## src/rtl/ram_init_seq_pkg.sv

```systemverilog
// Shared types for the RAM init sequencer: FSM state encoding and fill-pattern codes.
package ram_init_pkg;

  typedef enum logic [1:0] {
    ST_START,
    ST_IDLE,
    ST_FILL,
    ST_DONE
  } state_t;

  localparam logic [1:0] PAT_ADDR  = 2'd0;
  localparam logic [1:0] PAT_CONST = 2'd1;
  localparam logic [1:0] PAT_ZERO  = 2'd2;
  localparam logic [1:0] PAT_NADDR = 2'd3;

endpackage

```

## src/rtl/ram_init_seq_sdp_core.sv

```systemverilog
// Simple-dual-port storage: one write port, one registered read port,
// selectable read-during-write behaviour and out-of-range address guarding.
module ram_sdp_core #(
  parameter int DATA_W  = 8,
  parameter int DEPTH   = 32,
  parameter int RDW_NEW = 0,
  localparam int ADDR_W = $clog2(DEPTH)
) (
  input  logic              clk,
  input  logic              rst_n,
  input  logic              i_we,
  input  logic [ADDR_W-1:0] i_waddr,
  input  logic [DATA_W-1:0] i_wdata,
  input  logic              i_re,
  input  logic [ADDR_W-1:0] i_raddr,
  output logic [DATA_W-1:0] o_rdata,
  output logic              o_rvalid
);

  logic [DATA_W-1:0] r_mem [DEPTH];
  logic [DATA_W-1:0] r_rdata;
  logic              r_rvalid;
  logic              w_waddr_ok;
  logic              w_raddr_ok;
  logic              w_wr_en;

  // Range checks only exist when DEPTH leaves unused address codes.
  if (DEPTH == (1 << ADDR_W)) begin : g_full
    assign w_waddr_ok = 1'b1;
    assign w_raddr_ok = 1'b1;
  end else begin : g_part
    localparam logic [ADDR_W-1:0] LAST = ADDR_W'(DEPTH - 1);
    assign w_waddr_ok = (i_waddr <= LAST);
    assign w_raddr_ok = (i_raddr <= LAST);
  end

  assign w_wr_en = i_we && w_waddr_ok;

  always_ff @(posedge clk) begin
    if (w_wr_en) r_mem[i_waddr] <= i_wdata;
  end

  always_ff @(posedge clk or negedge rst_n) begin
    if (!rst_n) begin
      r_rdata  <= '0;
      r_rvalid <= 1'b0;
    end else begin
      r_rvalid <= i_re;
      if (i_re) begin
        if (!w_raddr_ok)
          r_rdata <= '0;
        else if ((RDW_NEW != 0) && w_wr_en && (i_waddr == i_raddr))
          r_rdata <= i_wdata;
        else
          r_rdata <= r_mem[i_raddr];
      end
    end
  end

  assign o_rdata  = r_rdata;
  assign o_rvalid = r_rvalid;

endmodule

```

## src/rtl/ram_init_seq.sv

```systemverilog
// Simple-dual-port RAM with a hardware fill sequencer that runs after reset
// or on request, writing one pattern word per cycle while user access is blocked.
module ram_init_seq
  import ram_init_pkg::*;
#(
  parameter int DATA_W        = 8,
  parameter int DEPTH         = 32,
  parameter int INIT_ON_RESET = 1,
  parameter int INIT_MODE_RST = 0,
  parameter int RDW_NEW       = 0,
  localparam int ADDR_W       = $clog2(DEPTH)
) (
  input  logic              clk,
  input  logic              rst_n,
  input  logic              init_req,
  input  logic [1:0]        init_mode,
  input  logic [DATA_W-1:0] init_value,
  output logic              init_busy,
  output logic              init_done,
  input  logic              we,
  input  logic [ADDR_W-1:0] waddr,
  input  logic [DATA_W-1:0] wdata,
  input  logic              re,
  input  logic [ADDR_W-1:0] raddr,
  output logic [DATA_W-1:0] rdata,
  output logic              rvalid
);

  localparam logic [ADDR_W-1:0] CNT_LAST = ADDR_W'(DEPTH - 1);

  state_t            r_state, w_next;
  logic [ADDR_W-1:0] r_cnt;
  logic [1:0]        r_mode;
  logic [DATA_W-1:0] r_value;
  logic              w_busy, w_done;
  logic [DATA_W-1:0] w_pat;

  always_ff @(posedge clk or negedge rst_n) begin
    if (!rst_n) begin
      r_state <= ST_START;
      r_cnt   <= '0;
      r_mode  <= 2'(INIT_MODE_RST);
      r_value <= '0;
    end else begin
      r_state <= w_next;
      if ((r_state == ST_IDLE) && init_req) begin
        r_mode  <= init_mode;
        r_value <= init_value;
        r_cnt   <= '0;
      end else if (r_state == ST_FILL) begin
        r_cnt <= (r_cnt == CNT_LAST) ? '0 : r_cnt + 1'b1;
      end
    end
  end

  always_comb begin
    w_next = r_state;
    w_busy = 1'b0;
    w_done = 1'b0;
    case (r_state)
      ST_START: w_next = (INIT_ON_RESET != 0) ? ST_FILL : ST_IDLE;
      ST_IDLE:  if (init_req) w_next = ST_FILL;
      ST_FILL: begin
        w_busy = 1'b1;
        if (r_cnt == CNT_LAST) w_next = ST_DONE;
      end
      ST_DONE: begin
        w_done = 1'b1;
        w_next = ST_IDLE;
      end
      default: w_next = ST_START;
    endcase
  end

  always_comb begin
    w_pat = '0;
    case (r_mode)
      PAT_ADDR:  w_pat = DATA_W'(r_cnt);
      PAT_CONST: w_pat = r_value;
      PAT_ZERO:  w_pat = '0;
      PAT_NADDR: w_pat = ~DATA_W'(r_cnt);
      default:   w_pat = '0;
    endcase
  end

  assign init_busy = w_busy;
  assign init_done = w_done;

  // The fill engine owns the write port while busy; user reads are squashed.
  ram_sdp_core #(
    .DATA_W  (DATA_W),
    .DEPTH   (DEPTH),
    .RDW_NEW (RDW_NEW)
  ) u_core (
    .clk      (clk),
    .rst_n    (rst_n),
    .i_we     (w_busy | we),
    .i_waddr  (w_busy ? r_cnt : waddr),
    .i_wdata  (w_busy ? w_pat : wdata),
    .i_re     (re & ~w_busy),
    .i_raddr  (raddr),
    .o_rdata  (rdata),
    .o_rvalid (rvalid)
  );

endmodule

```

## config.mk

```make
export PLATFORM = asap7
export DESIGN_NAME = ram_init_seq
export DESIGN_NICKNAME = d
export VERILOG_FILES = /design/src/rtl/ram_init_seq_pkg.sv /design/src/rtl/ram_init_seq_sdp_core.sv /design/src/rtl/ram_init_seq.sv
export SDC_FILE = /design/constraint.sdc
export NUM_CORES = 1
export LEC_CHECK = 0
export ABC_AREA = 1
export BUFFER_PORTS_ARGS = -buffer_cell BUFx2_ASAP7_75t_R
export CAP_MARGIN = 20
export CORE_UTILIZATION = 45
export CORNER = TC
export CTS_BUF_LIST = BUFx8_ASAP7_75t_R BUFx16f_ASAP7_75t_R
export CTS_CLUSTER_SIZE = 40
export DETAILED_ROUTE_END_ITERATION = 8
export PLACE_DENSITY = 0.65
export SYNTH_ARGS = -nofsm -noshare
export SYNTH_HDL_FRONTEND = slang
export SYNTH_SLANG_ARGS = --single-unit
```

## constraint.sdc

```tcl
# times in ps, capacitances in fF
create_clock -name clk -period 300 [get_ports clk]
set_input_delay 30 -clock clk [delete_from_list [all_inputs] [get_ports clk]]
set_output_delay 30 -clock clk [all_outputs]
set_load 2 [all_outputs]
```

## asap7_excerpts/config.mk

```make
# From asap7/config.mk (excerpt)
# The design's config.mk overrides what is set with ?=.
export DONT_USE_CELLS          = *x1p*_ASAP7* *xp*_ASAP7*
export DONT_USE_CELLS          += SDF* ICG*
export IO_PLACER_H             ?= M4
export IO_PLACER_V             ?= M5
export MIN_ROUTING_LAYER       ?= M2
export MIN_CLK_ROUTING_LAYER   ?= M4
export MAX_ROUTING_LAYER       ?= M7
```

## asap7_excerpts/tech.lef

```lef
# From asap7/lef/asap7_tech_1x_201209.lef (excerpt)
LAYER M2
  TYPE ROUTING ;
  DIRECTION HORIZONTAL ;
  WIDTH 0.018 ;
  PITCH 0.045 0.036 ;
END M2
LAYER M3
  TYPE ROUTING ;
  DIRECTION VERTICAL ;
  PITCH 0.036 ;
  WIDTH 0.018 ;
END M3
LAYER M4
  TYPE ROUTING ;
  DIRECTION HORIZONTAL ;
  PITCH 0.048 ;
  WIDTH 0.024 ;
END M4
LAYER M5
  TYPE ROUTING ;
  DIRECTION VERTICAL ;
  PITCH 0.048 ;
  WIDTH 0.024 ;
END M5
LAYER M6
  TYPE ROUTING ;
  DIRECTION HORIZONTAL ;
  PITCH 0.064 ;
  WIDTH 0.032 ;
END M6
LAYER M7
  TYPE ROUTING ;
  DIRECTION VERTICAL ;
  PITCH 0.064 ;
  WIDTH 0.032 ;
  TYPE ROUTING ;
  DIRECTION VERTICAL ;
END M7
# From asap7/lef/asap7sc7p5t_28_R_1x_220121a.lef (excerpt)
SITE asap7sc7p5t
  CLASS CORE ;
  SIZE 0.054 BY 0.270 ;
END asap7sc7p5t
```

## asap7_excerpts/setRC.tcl

```tcl
# From asap7/setRC.tcl (excerpt)
# kohm/um and fF/um, for estimates until the routed wires are extracted.
set_layer_rc -layer M2 -resistance 4.62311E-02 -capacitance 1.84542E-01
set_layer_rc -layer M3 -resistance 3.63251E-02 -capacitance 1.53955E-01
set_layer_rc -layer M4 -resistance 2.03083E-02 -capacitance 1.89434E-01
set_layer_rc -layer M5 -resistance 1.93005E-02 -capacitance 1.71593E-01
set_layer_rc -layer M6 -resistance 1.18619E-02 -capacitance 1.76146E-01
set_layer_rc -layer M7 -resistance 1.25311E-02 -capacitance 1.47030E-01
set_wire_rc -signal -resistance 3.23151E-02 -capacitance 1.73323E-01
set_wire_rc -clock -resistance 5.13971E-02 -capacitance 1.44549E-01
```

## asap7_excerpts/cells.lib

```liberty
/* An excerpt, not the whole library; the values are those that the flow read. Cells: for some kinds
   of gate, the type with the most total area after synthesis of the first run. It also covers part
   of the worst setup path after synthesis of the first run. Some of that path's arcs have their
   delay table, in full. All files have the units and conditions of the first. Other cells,
   attributes and tables are omitted. */
/* asap7/lib/NLDM/asap7sc7p5t_AO_RVT_TT_nldm_211120.lib.gz */
library (asap7sc7p5t_AO_RVT_TT_nldm_211120) {
  delay_model : table_lookup;
  capacitive_load_unit (1,ff);
  leakage_power_unit : "1pW";
  time_unit : "1ps";
  voltage_unit : "1V";
  input_threshold_pct_fall : 50;
  input_threshold_pct_rise : 50;
  nom_temperature : 25;
  nom_voltage : 0.7;
  output_threshold_pct_fall : 50;
  output_threshold_pct_rise : 50;
  slew_lower_threshold_pct_fall : 10;
  slew_lower_threshold_pct_rise : 10;
  slew_upper_threshold_pct_fall : 90;
  slew_upper_threshold_pct_rise : 90;
  operating_conditions (PVT_0P7V_25C) {
    process : 1;
    temperature : 25;
    voltage : 0.7;
  }
  cell (AO21x1_ASAP7_75t_R) {
    area : 0.08748;
    leakage_power () {
      value : 121.333;
    }
    pin (Y) {
      direction : output;
      function : "(A1 * A2) + (B)";
    }
    pin (A1) {
      direction : input;
      capacitance : 0.556025;
    }
    pin (A2) {
      direction : input;
      capacitance : 0.57002;
    }
    pin (B) {
      direction : input;
      capacitance : 0.570737;
    }
  }
}
/* asap7/lib/NLDM/asap7sc7p5t_INVBUF_RVT_TT_nldm_220122.lib.gz */
library (asap7sc7p5t_INVBUF_RVT_TT_nldm_211120) {
  lu_table_template (delay_template_7x7_x1) {
    variable_1 : input_net_transition;
    variable_2 : total_output_net_capacitance;
  }
  cell (BUFx6f_ASAP7_75t_R) {
    area : 0.1458;
    pin (Y) {
      direction : output;
      function : "A";
      timing () {
        related_pin : "A";
        timing_sense : positive_unate;
        timing_type : combinational;
        cell_rise (delay_template_7x7_x1) {
          index_1 ("5, 10, 20, 40, 80, 160, 320");
          index_2 ("2.88, 5.76, 11.52, 23.04, 46.08, 92.16, 184.32");
          values ( \
            "14.6889, 17.1104, 21.3629, 29.3102, 44.8283, 75.684, 137.297", \
            "16.4199, 18.8364, 23.095, 31.0416, 46.5694, 77.4367, 139.047", \
            "19.7255, 22.1322, 26.3731, 34.3126, 49.7557, 80.5637, 142.182", \
            "24.7103, 27.1907, 31.4782, 39.4574, 54.9336, 85.8037, 147.427", \
            "31.5073, 34.1041, 38.4662, 46.4557, 61.9693, 92.7839, 154.335", \
            "40.4254, 43.3018, 47.886, 55.9021, 71.342, 102.21, 164.215", \
            "51.7087, 55.0676, 60.1395, 68.4044, 83.7605, 114.497, 176.085" \
          );
        }
      }
    }
    pin (A) {
      direction : input;
      capacitance : 1.20287;
    }
  }
  cell (INVx4_ASAP7_75t_R) {
    area : 0.08748;
    pin (Y) {
      direction : output;
      function : "!A";
      timing () {
        related_pin : "A";
        timing_sense : negative_unate;
        timing_type : combinational;
        cell_rise (delay_template_7x7_x1) {
          index_1 ("5, 10, 20, 40, 80, 160, 320");
          index_2 ("2.88, 5.76, 11.52, 23.04, 46.08, 92.16, 184.32");
          values ( \
            "6.55403, 9.49216, 15.3197, 26.7619, 49.6712, 95.5237, 187.193", \
            "8.37148, 11.3026, 17.0486, 28.6026, 51.5135, 97.305, 188.964", \
            "11.1416, 14.9496, 20.9625, 32.5006, 55.386, 101.008, 192.745", \
            "14.9641, 20.2065, 28.0286, 40.0879, 62.8896, 108.81, 200.505", \
            "20.1329, 27.3178, 38.2356, 54.0581, 77.8081, 123.72, 214.89", \
            "27.1464, 37.1948, 52.3909, 74.2495, 105.985, 154.366, 245.071", \
            "36.9191, 50.6586, 71.3231, 102.13, 146.419, 210.227, 306.471" \
          );
        }
      }
    }
    pin (A) {
      direction : input;
      capacitance : 2.33645;
    }
  }
}
/* asap7/lib/NLDM/asap7sc7p5t_OA_RVT_TT_nldm_211120.lib.gz */
library (asap7sc7p5t_OA_RVT_TT_nldm_211120) {
  cell (OAI21x1_ASAP7_75t_R) {
    area : 0.11664;
    leakage_power () {
      value : 140.085;
    }
    pin (Y) {
      direction : output;
      function : "(!A1 * !A2) + (!B)";
    }
    pin (A1) {
      direction : input;
      capacitance : 1.1124;
    }
    pin (A2) {
      direction : input;
      capacitance : 0.952497;
    }
    pin (B) {
      direction : input;
      capacitance : 1.25069;
    }
  }
}
/* asap7/lib/NLDM/asap7sc7p5t_SEQ_RVT_TT_nldm_220123.lib */
library (asap7sc7p5t_SEQ_RVT_TT_nldm_220123) {
  lu_table_template (delay_template_7x7) {
    variable_1 : input_net_transition;
    variable_2 : total_output_net_capacitance;
  }
  cell (DFFASRHQNx1_ASAP7_75t_R) {
    area : 0.37908;
    pin (QN) {
      direction : output;
      function : "IQN";
      timing () {
        related_pin : "CLK";
        timing_sense : non_unate;
        timing_type : rising_edge;
        cell_fall (delay_template_7x7) {
          index_1 ("5, 10, 20, 40, 80, 160, 320");
          index_2 ("0.72, 1.44, 2.88, 5.76, 11.52, 23.04, 46.08");
          values ( \
            "52.3163, 58.133, 67.2161, 80.6453, 102.26, 141.037, 216.121", \
            "54.0278, 59.8579, 68.9454, 82.3745, 103.994, 142.767, 217.848", \
            "57.3852, 63.2169, 72.3062, 85.7377, 107.359, 146.133, 221.215", \
            "63.0432, 68.8819, 77.9739, 91.4094, 113.046, 151.79, 226.828", \
            "71.2421, 77.1001, 86.1947, 99.6339, 121.274, 160.028, 235.072", \
            "82.509, 88.3227, 97.4044, 110.844, 132.466, 171.227, 246.26", \
            "97.6352, 103.419, 112.47, 125.896, 147.549, 186.348, 261.403" \
          );
        }
      }
    }
    pin (CLK) {
      direction : input;
      capacitance : 0.462899;
    }
    pin (D) {
      direction : input;
      capacitance : 0.561679;
    }
    pin (RESETN) {
      direction : input;
      capacitance : 0.73979;
    }
    pin (SETN) {
      direction : input;
      capacitance : 1.07945;
    }
    ff (IQN,IQNN) {
      clear : "!SETN";
      clocked_on : "CLK";
      next_state : "!D";
      preset : "!RESETN";
    }
  }
  cell (DFFHQNx1_ASAP7_75t_R) {
    area : 0.2916;
    leakage_power () {
      value : 229.737;
    }
    pin (QN) {
      direction : output;
      function : "IQN";
    }
    pin (CLK) {
      direction : input;
      capacitance : 0.474736;
    }
    pin (D) {
      direction : input;
      capacitance : 0.558822;
    }
    ff (IQN,IQNN) {
      clocked_on : "CLK";
      next_state : "!D";
    }
  }
}
```

## Yosys cells after proc, flatten, opt, wreduce, memory -nomap -nowiden

Memory sizes are Yosys's and may differ from the RTL's. A register that Yosys moved wholly into a read port is not among the register bits.
Index checks and enable logic that the tools add are counted.

| word-level totals | value |
|---|---|
| bits in registers | 18 |
| bits in writable memories | 256 |
| word-level logic and storage cells | 39 |
| memories | 1 |

| operators by class | value |
|---|---|
| add/subtract/negate cells | 1 |
| eq/ne operators | 9 |
| muxes and demuxes | 13 |
| bitwise logic cells | 4 |
| reductions and logical operators | 6 |

Memories:

| memory | words | bits a word | read ports | clocked after Yosys merged registers in | wr ports | RTL line | RTL |
|---|---|---|---|---|---|---|---|
| u_core.r_mem | 32 | 8 | 1 | 1 | 1 | ram_init_seq_sdp_core.sv:20 | `logic [DATA_W-1:0] r_mem [DEPTH];` |

Operators by type and width:

| operator | number |
|---|---|
| case mux 8 bit (4 select lines) | 1 |
| 2-to-1 mux 5 bit | 4 |
| == test 2 bit (second input constant) | 4 |
| 2-to-1 mux 8 bit | 1 |
| inverter 5 -> 8 bit | 1 |
| case mux 2 bit (4 select lines) | 1 |
| adder 5 x 1 -> 5 bit (second input constant) | 1 |
| == test 5 bit (second input constant) | 1 |
| == test 2 x 1 -> 1 bit (second input constant) | 2 |
| zero test 2 bit | 2 |
| 2-to-1 mux 1 bit | 4 |
| 2-to-1 mux 2 bit | 2 |
| != test 2 x 1 -> 1 bit (second input constant) | 1 |
| != test 2 bit (second input constant) | 1 |
| AND reduction 2 bit | 1 |
| nonzero test 2 bit | 1 |
| bitwise AND 1 bit | 1 |
| logical AND 1 bit | 1 |
| zero test 1 bit | 1 |
| inverter 1 bit | 1 |
| bitwise OR 1 bit | 1 |

## Longest topological paths before layout

Gate-level depths: netlist of the first run.

| logic depth | value |
|---|---|
| word-level depth | 5 |
| depth in mapped cells | 11 |

## Cells and area by module

Synthesis of the first run repeated with hierarchy kept, for this count alone.

| second synthesis, totals | value |
|---|---|
| cells, all modules | 1632 |
| area, all modules | 213.480 um2 |

Modules (own cells, without submodules):

| module | instances | cells each | area each (um2) | seq. area each (um2) |
|---|---|---|---|---|
| ram_sdp_core | 1 | 1499 | 195.153 | 78.061 |
| ram_init_seq | 1 | 133 | 18.327 | 6.444 |

## Least setup slack after synthesis of the first run

No wires, ideal clock.

| timing path | value |
|---|---|
| path kind | reg2reg |
| start | reg r_state[0] |
| end | mem u_core.r_mem[9][6] |
| library setup time | 21.3 ps |
| data arrival time | 307.0 ps |
| data required time | 278.7 ps |
| slack | -28.3 ps |
| stages on the path, launching flop included | 12 |
| path buffers | 2 |
| clock period less this slack | 328.3 ps |
| cell sequence | DFFASRHQNx1 > INVx4 > NOR2x2 > BUFx12f > OAI21x1 > INVx2 > NAND2x1 > INVx3 > NAND2x1 > BUFx6f > NAND2x1 > OAI21x1 |

| between the ends | value |
|---|---|
| word-level cells in the longest chain between the ends | 5 |
| elaborated cells between the ends (all ways) | 7 |
| classes of those cells | eq/ne (1); mux (5); bitwise (1) |

Ends and longest elaborated chain:

| element | RTL line | RTL |
|---|---|---|
| from (decl) | ram_init_seq.sv:31 | `state_t r_state, w_next;` |
| from (signal assigned) | ram_init_seq.sv:45 | `r_state <= w_next;` |
| == test 2 bit (*) | ram_init_seq.sv:60 | `case (r_state)` |
| 2-to-1 mux 1 bit (*) | ram_init_seq.sv:60 |  |
| bitwise OR 1 bit | ram_init_seq.sv:97 | `.i_we (w_busy \| we),` |
| 2-to-1 mux 1 bit | ram_init_seq_sdp_core.sv:40 | `if (w_wr_en) r_mem[i_waddr] <= i_wdata;` |
| 2-to-1 mux 1 bit (implied by the code) | ram_init_seq_sdp_core.sv:40 |  |
| to (decl) | ram_init_seq_sdp_core.sv:20 |  |

Every way passes the cells marked *; elsewhere a longest branch is shown, timed or not.

## Worst setup path in the final report of the first run

| timing path | value |
|---|---|
| start | reg r_state[0] |
| end | mem u_core.r_mem[26][7] |

The elaborated chain is that of the path after synthesis.

## The excerpt's cells in the synthesized netlist of the first run

Cells by type:

| cell | number | area (um2) |
|---|---|---|
| DFFHQNx1 | 256 | 74.650 |
| OAI21x1 | 361 | 42.107 |
| AO21x1 | 265 | 23.182 |
| DFFASRHQNx1 | 26 | 9.856 |
| BUFx6f | 10 | 1.458 |
| INVx4 | 1 | 0.087 |
| other types (29) | 729 | 64.575 |
| all cells | 1648 | 215.915 |

## Slew, load and delay along the worst setup path after synthesis of the first run

No wires, ideal clock.

| start of the path | value |
|---|---|
| path kind | reg2reg |
| launch clock arrival | 0.0 ps |

Arc by arc:

| cell | pins | transitions | slew at the input (ps) | fanout | output load (fF) | arc delay (ps) |
|---|---|---|---|---|---|---|
| DFFASRHQNx1 | CLK to QN | rise to fall | 0.0 | 3 | 4.31 | 72.1 |
| INVx4 | A to Y | fall to rise | 47.2 | 4 | 3.77 | 17.6 |
| NOR2x2 | B to Y | rise to fall | 20.1 | 7 | 8.25 | 24.1 |
| BUFx12f | A to Y | fall to fall | 40.3 | 10 | 9.09 | 29.1 |
| OAI21x1 | A2 to Y | fall to rise | 11.8 | 3 | 4.05 | 25.2 |
| INVx2 | A to Y | rise to fall | 42.1 | 2 | 1.96 | 14.5 |
| NAND2x1 | A to Y | fall to rise | 15.9 | 1 | 1.77 | 18.6 |
| INVx3 | A to Y | rise to fall | 23.3 | 8 | 7.94 | 18.4 |
| NAND2x1 | A to Y | fall to rise | 22.4 | 5 | 5.16 | 34.6 |
| BUFx6f | A to Y | rise to rise | 52.7 | 10 | 9.76 | 32.4 |
| NAND2x1 | B to Y | rise to fall | 19.7 | 1 | 1.25 | 12.3 |
| OAI21x1 | B to Y | fall to rise | 14.1 | 1 | 0.56 | 8.2 |

| end of the path | value |
|---|---|
| data arrival time | 307.0 ps |
| data required time | 278.7 ps |
| slack | -28.3 ps |

==> impl_metrics.json, run 1 <==
{
  "place_area_um2": 232,
  "die_h_um": 23.9,
  "final_max_slew_viol_count": 0,
  "clockPowerShare_pct": 11.8,
  "hold-worst-slack_ps": 2.60,
  "library_cells_used_by_synthesis": 35,
  "worstPathArrival_ps": 400,
  "largest_net_degree_at_the_start_of_global_routing": 44,
  "combPwrFrac_pct": 51.0,
  "port_buffers": 43,
  "postSynthRegisterBits": 282,
  "tightestPinTransition_ps": 131,
  "postLayoutCoreUtil_pct": 53.5,
  "p_int_uw": 3990,
  "weighted_congestion_reported_at_the_end_of_routability_driven_placement": 0.575,
  "tightest_hold_check_type": "in -> reg",
  "powerDensity_nw_per_um2": 26300,
  "globalRouteTotalUtil_pct": 10.8,
  "setup-violations-final": 255,
  "post_synthesis_cell_area_um2": 216,
  "num-fill-cells": 2331,
  "syn_area_per_cell_um2": 0.131,
  "final_critical_delay_including_setup_and_external_delays_ps": 331,
  "synth.top_cells.by_area": "DFFHQNx1_ASAP7_75t_R 35%, OAI21x1_ASAP7_75t_R 20%, AO21x1_ASAP7_75t_R 11%, NAND2x1_ASAP7_75t_R 7.5%, AOI21x1_ASAP7_75t_R 4.6%",
  "die-area_um2": 571,
  "maxCapViolCount": 0,
  "critical_path.cell_chain": "INVx4 > NOR2x2 > NAND2x1 > OAI21x1 > INVx2 > AND3x1 > BUFx6f > NAND2x1 > OAI21x1",
  "routedLengthm2_um": 2020,
  "routed_wirelength_um": 5130,
  "synthCells": 1648,
  "synthDominantCellAreaShare_pct": 34.6,
  "largest_driver_fanout_on_the_critical_path": 12,
  "synth-async-reset-ratio_pct": 9.22,
  "drt-wirelength-per-cell_um": 2.51,
  "design.portCount": 44,
  "cp_data_required_time_ps": 369,
  "power_frac_seq_pct": 37.1,
  "critical_path.endpoint_type": "register",
  "hold_violation_total_from_the_final_report": 0,
  "synth_top_cell_by_area": "DFFHQNx1_ASAP7_75t_R",
  "ctsLongestPathBuffers": 3,
  "outcome": "finished, violations left",
  "cts_htree_levels": 1,
  "failed_checks": "negative setup slack",
  "wire_length_of_the_first_global_routing_pass_um": 7750,
  "drt-pass1-iter-count": 4,
  "total_power_uw": 6630,
  "grt_remaining_overflow": 0,
  "switching_share_pct": 39.8,
  "dr.first_iter.drc_count": 231,
  "drive_gt1_share_pct": 24.4,
  "first_global_vias": 13932,
  "synthesis.yosys.warnings": 1,
  "grt_setup_unrepaired": "yes",
  "core_um2": 472,
  "min_period_over_period_pct": 110,
  "routed_via_density": 7.65,
  "crit_buf_inv": 3,
  "num-nets-final": 1905,
  "synth_seq_area_share_pct": 39.1,
  "final_area_um2": 253,
  "clkTransAtPathRegs_ps": 18,
  "remaining_drc_errors": 0,
  "wl_m4_um": 455,
  "antennaDiodeCount": 0,
  "fp.dieW_um": 23.9,
  "max_slew_headroom_pct": 58.9,
  "timing.critical_path.max_delay_family": "simple AND/OR/NAND/NOR gates",
  "row_count": 80,
  "max_stage_delay_ps": 72,
  "synth.top_cells.by_count": "361 x OAI21x1_ASAP7_75t_R, 265 x AO21x1_ASAP7_75t_R, 256 x DFFHQNx1_ASAP7_75t_R, 184 x NAND2x1_ASAP7_75t_R, 110 x INVx1_ASAP7_75t_R",
  "ant_nets": 0,
  "crit_path_start_kind": "register",
  "max-vdd-ir-drop_mv": 9.64,
  "final_ws_setup_ps": -30.9,
  "via_count": 15620,
  "clk_latency_ps": 88,
  "total_switching_power_uw": 2640,
  "numCtsBuffers": 17,
  "area_growth_pct": 17.0,
  "slowest_stage_cell_cp": "DFFASRHQNx1_ASAP7_75t_R",
  "clock-sinks": 282,
  "m3WireLength_um": 2570,
  "yosys.cell_count.top_type": "OAI21x1_ASAP7_75t_R",
  "clockRootBuffer": "BUFx8_ASAP7_75t_R",
  "crit_type": "reg -> reg",
  "start_util_pct": 45.7,
  "max_clock_freq_mhz": 3020,
  "yosys_most_used_dff": "DFFHQNx1_ASAP7_75t_R",
  "clock_tree_from_tritoncts": "built",
  "dpl.hpwl_um": 3490,
  "power.static_leakage_uw": 0.216,
  "fin_skew_ps": 8.80
}
-- layout by cell type (no fill, tap or decap), types with 3 or more instances in the layout --
cell type	synthesis	final
AND2x2_ASAP7_75t_R	17	17
AND3x1_ASAP7_75t_R	13	7
AND3x4_ASAP7_75t_R	1	7
AO21x1_ASAP7_75t_R	265	265
AO22x1_ASAP7_75t_R	3	3
AOI211x1_ASAP7_75t_R	3	3
AOI21x1_ASAP7_75t_R	86	86
AOI221x1_ASAP7_75t_R	8	8
BUFx12f_ASAP7_75t_R	3	10
BUFx16f_ASAP7_75t_R	0	14
BUFx2_ASAP7_75t_R	98	82
BUFx3_ASAP7_75t_R	21	111
BUFx4f_ASAP7_75t_R	3	5
BUFx6f_ASAP7_75t_R	10	99
BUFx8_ASAP7_75t_R	1	6
DFFASRHQNx1_ASAP7_75t_R	26	26
DFFHQNx1_ASAP7_75t_R	256	256
INVx1_ASAP7_75t_R	110	105
INVx2_ASAP7_75t_R	5	17
INVx4_ASAP7_75t_R	1	3
NAND2x1_ASAP7_75t_R	184	164
NAND2x2_ASAP7_75t_R	21	48
NOR2x1_ASAP7_75t_R	93	93
NOR3x1_ASAP7_75t_R	5	5
OA21x2_ASAP7_75t_R	29	29
OAI21x1_ASAP7_75t_R	361	361
OAI22x1_ASAP7_75t_R	5	5
OR2x2_ASAP7_75t_R	3	3
OR3x1_ASAP7_75t_R	7	7
TIEHIx1_ASAP7_75t_R	1	26
-- sequential cells by signal (all words and copies together) (netlist names) --
| signal | flops |
|---|---|
| r_cnt | 5 |
| u_core.r_mem | 256 |
| u_core.o_rvalid | 1 |
| u_core.o_rdata | 8 |
| r_mode | 2 |
| r_state | 2 |
| r_value | 8 |
-- worst reg2reg max path: cells and delay by family (launching register included) --
kind / cells / stage delay (ps)
AO/OA/AOI/OAI: 2 / 44
buffers and inverters: 3 / 72
flip-flops: 1 / 72
AND/OR/NAND/NOR: 4 / 127
-- area by class of cell --
cell class                      instances  area (um2)  share of cell area (%)
Timing Repair inverter                  2       0.190                  0.0750
Tie cell                               26        1.14                   0.450
Sequential cell                       282        84.5                    33.5
Timing Repair Buffer                  309        33.6                    13.3
Clock inverter                          9       0.437                   0.173
Tap cell                              160        4.67                    1.85
Multi-Input combinational cell       1117         117                    46.3
Inverter                              117        5.50                    2.18
Clock buffer                           20        5.54                    2.19
-- routing by layer --
layer  vias to the layer above  track usage [%]  part of all wire, %
M1                        5947                -                    -
M2                        8831             26.4                   39
M3                         781             22.7                   50
M4                          61             2.01                  8.9
M5                           0             1.03                  1.6
M6                           0                0                    0
M7                           -                0                    0
-- stage by stage --
stage	instances	worst slack (ps)	TNS [ps]
3_5_place_dp	1897	-36.2	-5266
2_1_floorplan	1673	-25.6	-3493
3_3_place_gp	1897	-34.9	-4994
6_report	2042	-30.9	-5245
4_1_cts	2037	-26.1	-4823
5_1_grt	2042	-39.2	-7816
-- cell families after synthesis --
kind of cell	after synthesis	share of synthesized area (%)
AOI/OAI and AO/OA	763	37.9
and+or+nand+nor	346	14.9
DFF	282	39.1
buffers and inverters	256	8.03
other	1	0.0203
-- worst paths after layout --
| kind | start | cells after the start | slack [ps] | endpoint |
|---|---|---|---|---|
| worst max register to register | r_state[0] | 9 | -31 | u_core.r_mem[26][7] |
| worst min register to register | u_core.r_mem[18][2] | 1 | 56 | u_core.r_mem[18][2] |
| worst max-delay path | r_state[0] | 9 | -31 | u_core.r_mem[26][7] |
| max in group asynchronous | rst_n | 4 | 252 | u_core.o_rdata[5] |
| worst min-delay path | wdata[2] | 6 | 3 | u_core.r_mem[18][2] |
| min in group asynchronous | rst_n | 4 | 9 | r_value[3] |
-- power groups by stage --
stage,Combinational (uW),Clock [uW],Sequential [uW]
floorplan,2580,0,2450
global placement,3010,0,2500
detailed placement,3040,0,2500
CTS,3350,788,2460
global route,3530,817,2490
finish,3390,785,2460
-- what timing repair did --
item / in CTS / in global routing
setup buffers: 57 / 6
resized for setup: 76 / 18
hold buffers: 40 / 0
endpoints found under the hold margin: 54 / 0
pin swaps: 34 / 28
gates cloned: 14 / 1
setup endpoints to repair: 257 / 257
Power figures use the tool's default switching activity.
==> run 2, diff against run 1 <==
--- a/config.mk
+++ b/config.mk
@@ -5,7 +5,6 @@
 export SDC_FILE = /design/constraint.sdc
 export NUM_CORES = 1
 export LEC_CHECK = 0
-export ABC_AREA = 1
 export BUFFER_PORTS_ARGS = -buffer_cell BUFx2_ASAP7_75t_R
 export CAP_MARGIN = 20
 export CORE_UTILIZATION = 45
==> impl_metrics.json, run 2 <==
{
  "clkTransAtPathRegs_ps": 16,
  "synthesis.yosys.warnings": 1,
  "synthCells": 1655,
  "globalRouteTotalUtil_pct": 9.34,
  "crit_path_start_kind": "register",
  "r2r.worst_path.cells": 8,
  "postSynthRegisterBits": 282,
  "synth-async-reset-ratio_pct": 9.22,
  "crit_path_end": "u_core.r_mem[21][2]",
  "via_count": 14218,
  "synth.top_cells.by_area": "DFFHQNx1_ASAP7_75t_R 36%, NAND2x1_ASAP7_75t_R 14%, OA21x2_ASAP7_75t_R 10%, DFFASRHQNx1_ASAP7_75t_R 4.8%, OA211x2_ASAP7_75t_R 4.6%",
  "synthDominantCellAreaShare_pct": 36.2,
  "fin_skew_ps": 7.74,
  "cp_data_required_time_ps": 368,
  "powerDensity_nw_per_um2": 24400,
  "crit_buf_inv": 3,
  "synth_seq_area_share_pct": 40.9,
  "port_buffers": 43,
  "max_stage_delay_ps": 64,
  "tightest_hold_check_type": "in -> reg",
  "grt_remaining_overflow": 0,
  "drt-wirelength-per-cell_um": 2.37,
  "cell_depth_of_the_worst_hold_path": 4,
  "min_period_over_period_pct": 102,
  "outcome": "finished, violations left",
  "drive_gt1_share_pct": 37.5,
  "wire_length_of_the_first_global_routing_pass_um": 6630,
  "yosys_most_used_dff": "DFFHQNx1_ASAP7_75t_R",
  "clk_latency_ps": 86,
  "synth.top_cells.by_count": "329 x NAND2x1_ASAP7_75t_R, 256 x DFFHQNx1_ASAP7_75t_R, 210 x INVx1_ASAP7_75t_R, 203 x OA21x2_ASAP7_75t_R, 82 x OA211x2_ASAP7_75t_R",
  "final_critical_delay_including_setup_and_external_delays_ps": 306,
  "timing.critical_path.max_delay_family": "simple AND/OR/NAND/NOR gates",
  "row_count": 79,
  "first_global_vias": 12329,
  "largest_driver_fanout_on_the_critical_path": 12,
  "max-vdd-ir-drop_mv": 7.65,
  "remaining_drc_errors": 0,
  "weighted_congestion_reported_at_the_end_of_routability_driven_placement": 0.574,
  "numCtsBuffers": 17,
  "routedLengthm2_um": 1860,
  "core_um2": 456,
  "dr.first_iter.drc_count": 283,
  "num-nets-final": 1801,
  "clock-sinks": 282,
  "num-fill-cells": 2287,
  "synth_top_cell_by_area": "DFFHQNx1_ASAP7_75t_R",
  "dpl.hpwl_um": 3080,
  "antennaDiodeCount": 0,
  "yosys.cell_count.top_type": "NAND2x1_ASAP7_75t_R",
  "regToRegSetupSlack_ps": -6,
  "max_clock_freq_mhz": 3270,
  "die_h_um": 23.4,
  "numPlacedInstances": 1844,
  "terminus_of_the_critical_flop_to_flop_path": "u_core.r_mem[21][2]",
  "largest_net_degree_at_the_start_of_global_routing": 32,
  "place_area_um2": 215,
  "cts_htree_levels": 1,
  "fp.dieW_um": 23.4,
  "m3WireLength_um": 2240,
  "layout_common_cells": "314 x NAND2x1_ASAP7_75t_R, 256 x DFFHQNx1_ASAP7_75t_R, 215 x INVx1_ASAP7_75t_R",
  "setup-violations-final": 76,
  "syn_area_per_cell_um2": 0.125,
  "wl_m4_um": 424,
  "drt-pass1-iter-count": 4,
  "ff_latch_area_um2": 84.5,
  "failed_checks": "negative setup slack",
  "cp-startpoint": "r_state[0]",
  "clockRootBuffer": "BUFx8_ASAP7_75t_R",
  "highest_layer": "M5",
  "multi_input_area_um2": 101,
  "critical_path.cell_chain": "BUFx3 > INVx4 > OR3x2 > AND2x4 > AO21x1 > OR3x1 > BUFx6f > AOI21x1",
  "max_slew_headroom_pct": 60.8,
  "critical_path.endpoint_type": "register",
  "routed_via_density": 7.35,
  "post_synthesis_cell_area_um2": 206,
  "slowest_stage_cell_cp": "DFFASRHQNx1_ASAP7_75t_R",
  "worstPathArrival_ps": 374,
  "routed_wirelength_um": 4590,
  "die-area_um2": 549,
  "maxCapViolCount": 0,
  "design.portCount": 44,
  "crit_type": "reg -> reg",
  "final_cell_count_no_fill": 1935,
  "ctsLongestPathBuffers": 3,
  "power.static_leakage_uw": 0.211,
  "layout_commonest_cell": "NAND2x1_ASAP7_75t_R",
  "max_flop_register": "u_core.r_mem",
  "cp_num_cells": 8,
  "area_growth_pct": 10.9,
  "tightestPinTransition_ps": 125,
  "final_ws_setup_ps": -5.84,
  "start_util_pct": 45.3,
  "final_area_um2": 229,
  "hold_violation_total_from_the_final_report": 0,
  "ant_nets": 0,
  "hold-worst-slack_ps": 4.64,
  "library_cells_used_by_synthesis": 38,
  "clock_tree_from_tritoncts": "built",
  "largest_register_ff_count": 256,
  "final_max_slew_viol_count": 0,
  "timing.rr.start": "r_state[0]",
  "grt_setup_unrepaired": "yes"
}
-- run 2: cell count changes after synthesis, sizes merged, moves of 33 or more --
cell	previous run	this run
OAI21	361	5
AO21	265	73
OA21	29	203
NAND2	205	330
INV	117	214
OA211	0	82
AND2	17	79
NOR2	95	45
OR4	0	33
-- run 2: power breakdown --
group | switching [uW] | internal [uW]
registers | 307 | 2130
clock network | 387 | 363
logic | 1230 | 1170
-- run 2: cells by family after synthesis --
family                 synth area share (%)
DFF                                    40.9
AOI/OAI and AO/OA                      23.7
and+or+nand+nor                        24.1
other                                0.0212
buffers and inverters                  11.3
-- run 2: layout make-up --
cell class / instances / share of cell area [%]
Clock buffer: 17 / 2.19
Clock inverter: 11 / 0.248
Tie cell: 26 / 0.497
Inverter: 214 / 4.14
Timing Repair Buffer: 213 / 10.0
Multi-Input combinational cell: 1014 / 44.0
Sequential cell: 282 / 36.9
Tap cell: 158 / 2.01
-- run 2: timing repair --
item                                    in CTS  in global routing
gates resized for setup                     12                 88
endpoints found under the setup margin      97                235
pin swaps                                    3                 15
hold endpoints to repair                    38                  0
hold buffers                                36                  0
cloned                                       0                 18
setup buffers                                4                  5
-- run 2: metrics by stage --
step / TNS [ps] / utilization [%] / power, uW / setup WS (ps)
5_1_grt: -1100 / 50.2 / 5760 / -9.80
3_5_place_dp: -356 / 47.1 / 4720 / -15.5
4_1_cts: -9.06 / 49.1 / 5500 / -1.99
6_report: -163 / 50.2 / 5580 / -5.84
3_3_place_gp: -185 / 47.1 / 4690 / -13.2
2_1_floorplan: -362 / - / 4370 / -7.95
-- run 2: worst min path at each step --
stage               slack, ps  startpoint         end
global placement           46    init_req  r_state[0]
floorplan                   9       rst_n    r_cnt[0]
CTS                       0.2    init_req  r_state[1]
finish                      5    init_req  r_state[1]
global route                1    init_req  r_state[1]
detailed placement         46    init_req  r_state[0]
-- run 2: routing by layer --
metal / up-vias / GRT usage (%)
M7: - / 0
M6: 0 / 0
M5: 0 / 1.17
M4: 44 / 1.71
M3: 725 / 19.4
M2: 7884 / 22.9
M1: 5565 / -
-- run 2: worst register-to-register path, delay by kind of cell, from the launching register on --
family | cells | stage delay (ps)
buffers and inverters | 3 | 61
and+or+nand+nor | 3 | 115
DFF | 1 | 64
AOI/OAI and AO/OA | 2 | 50
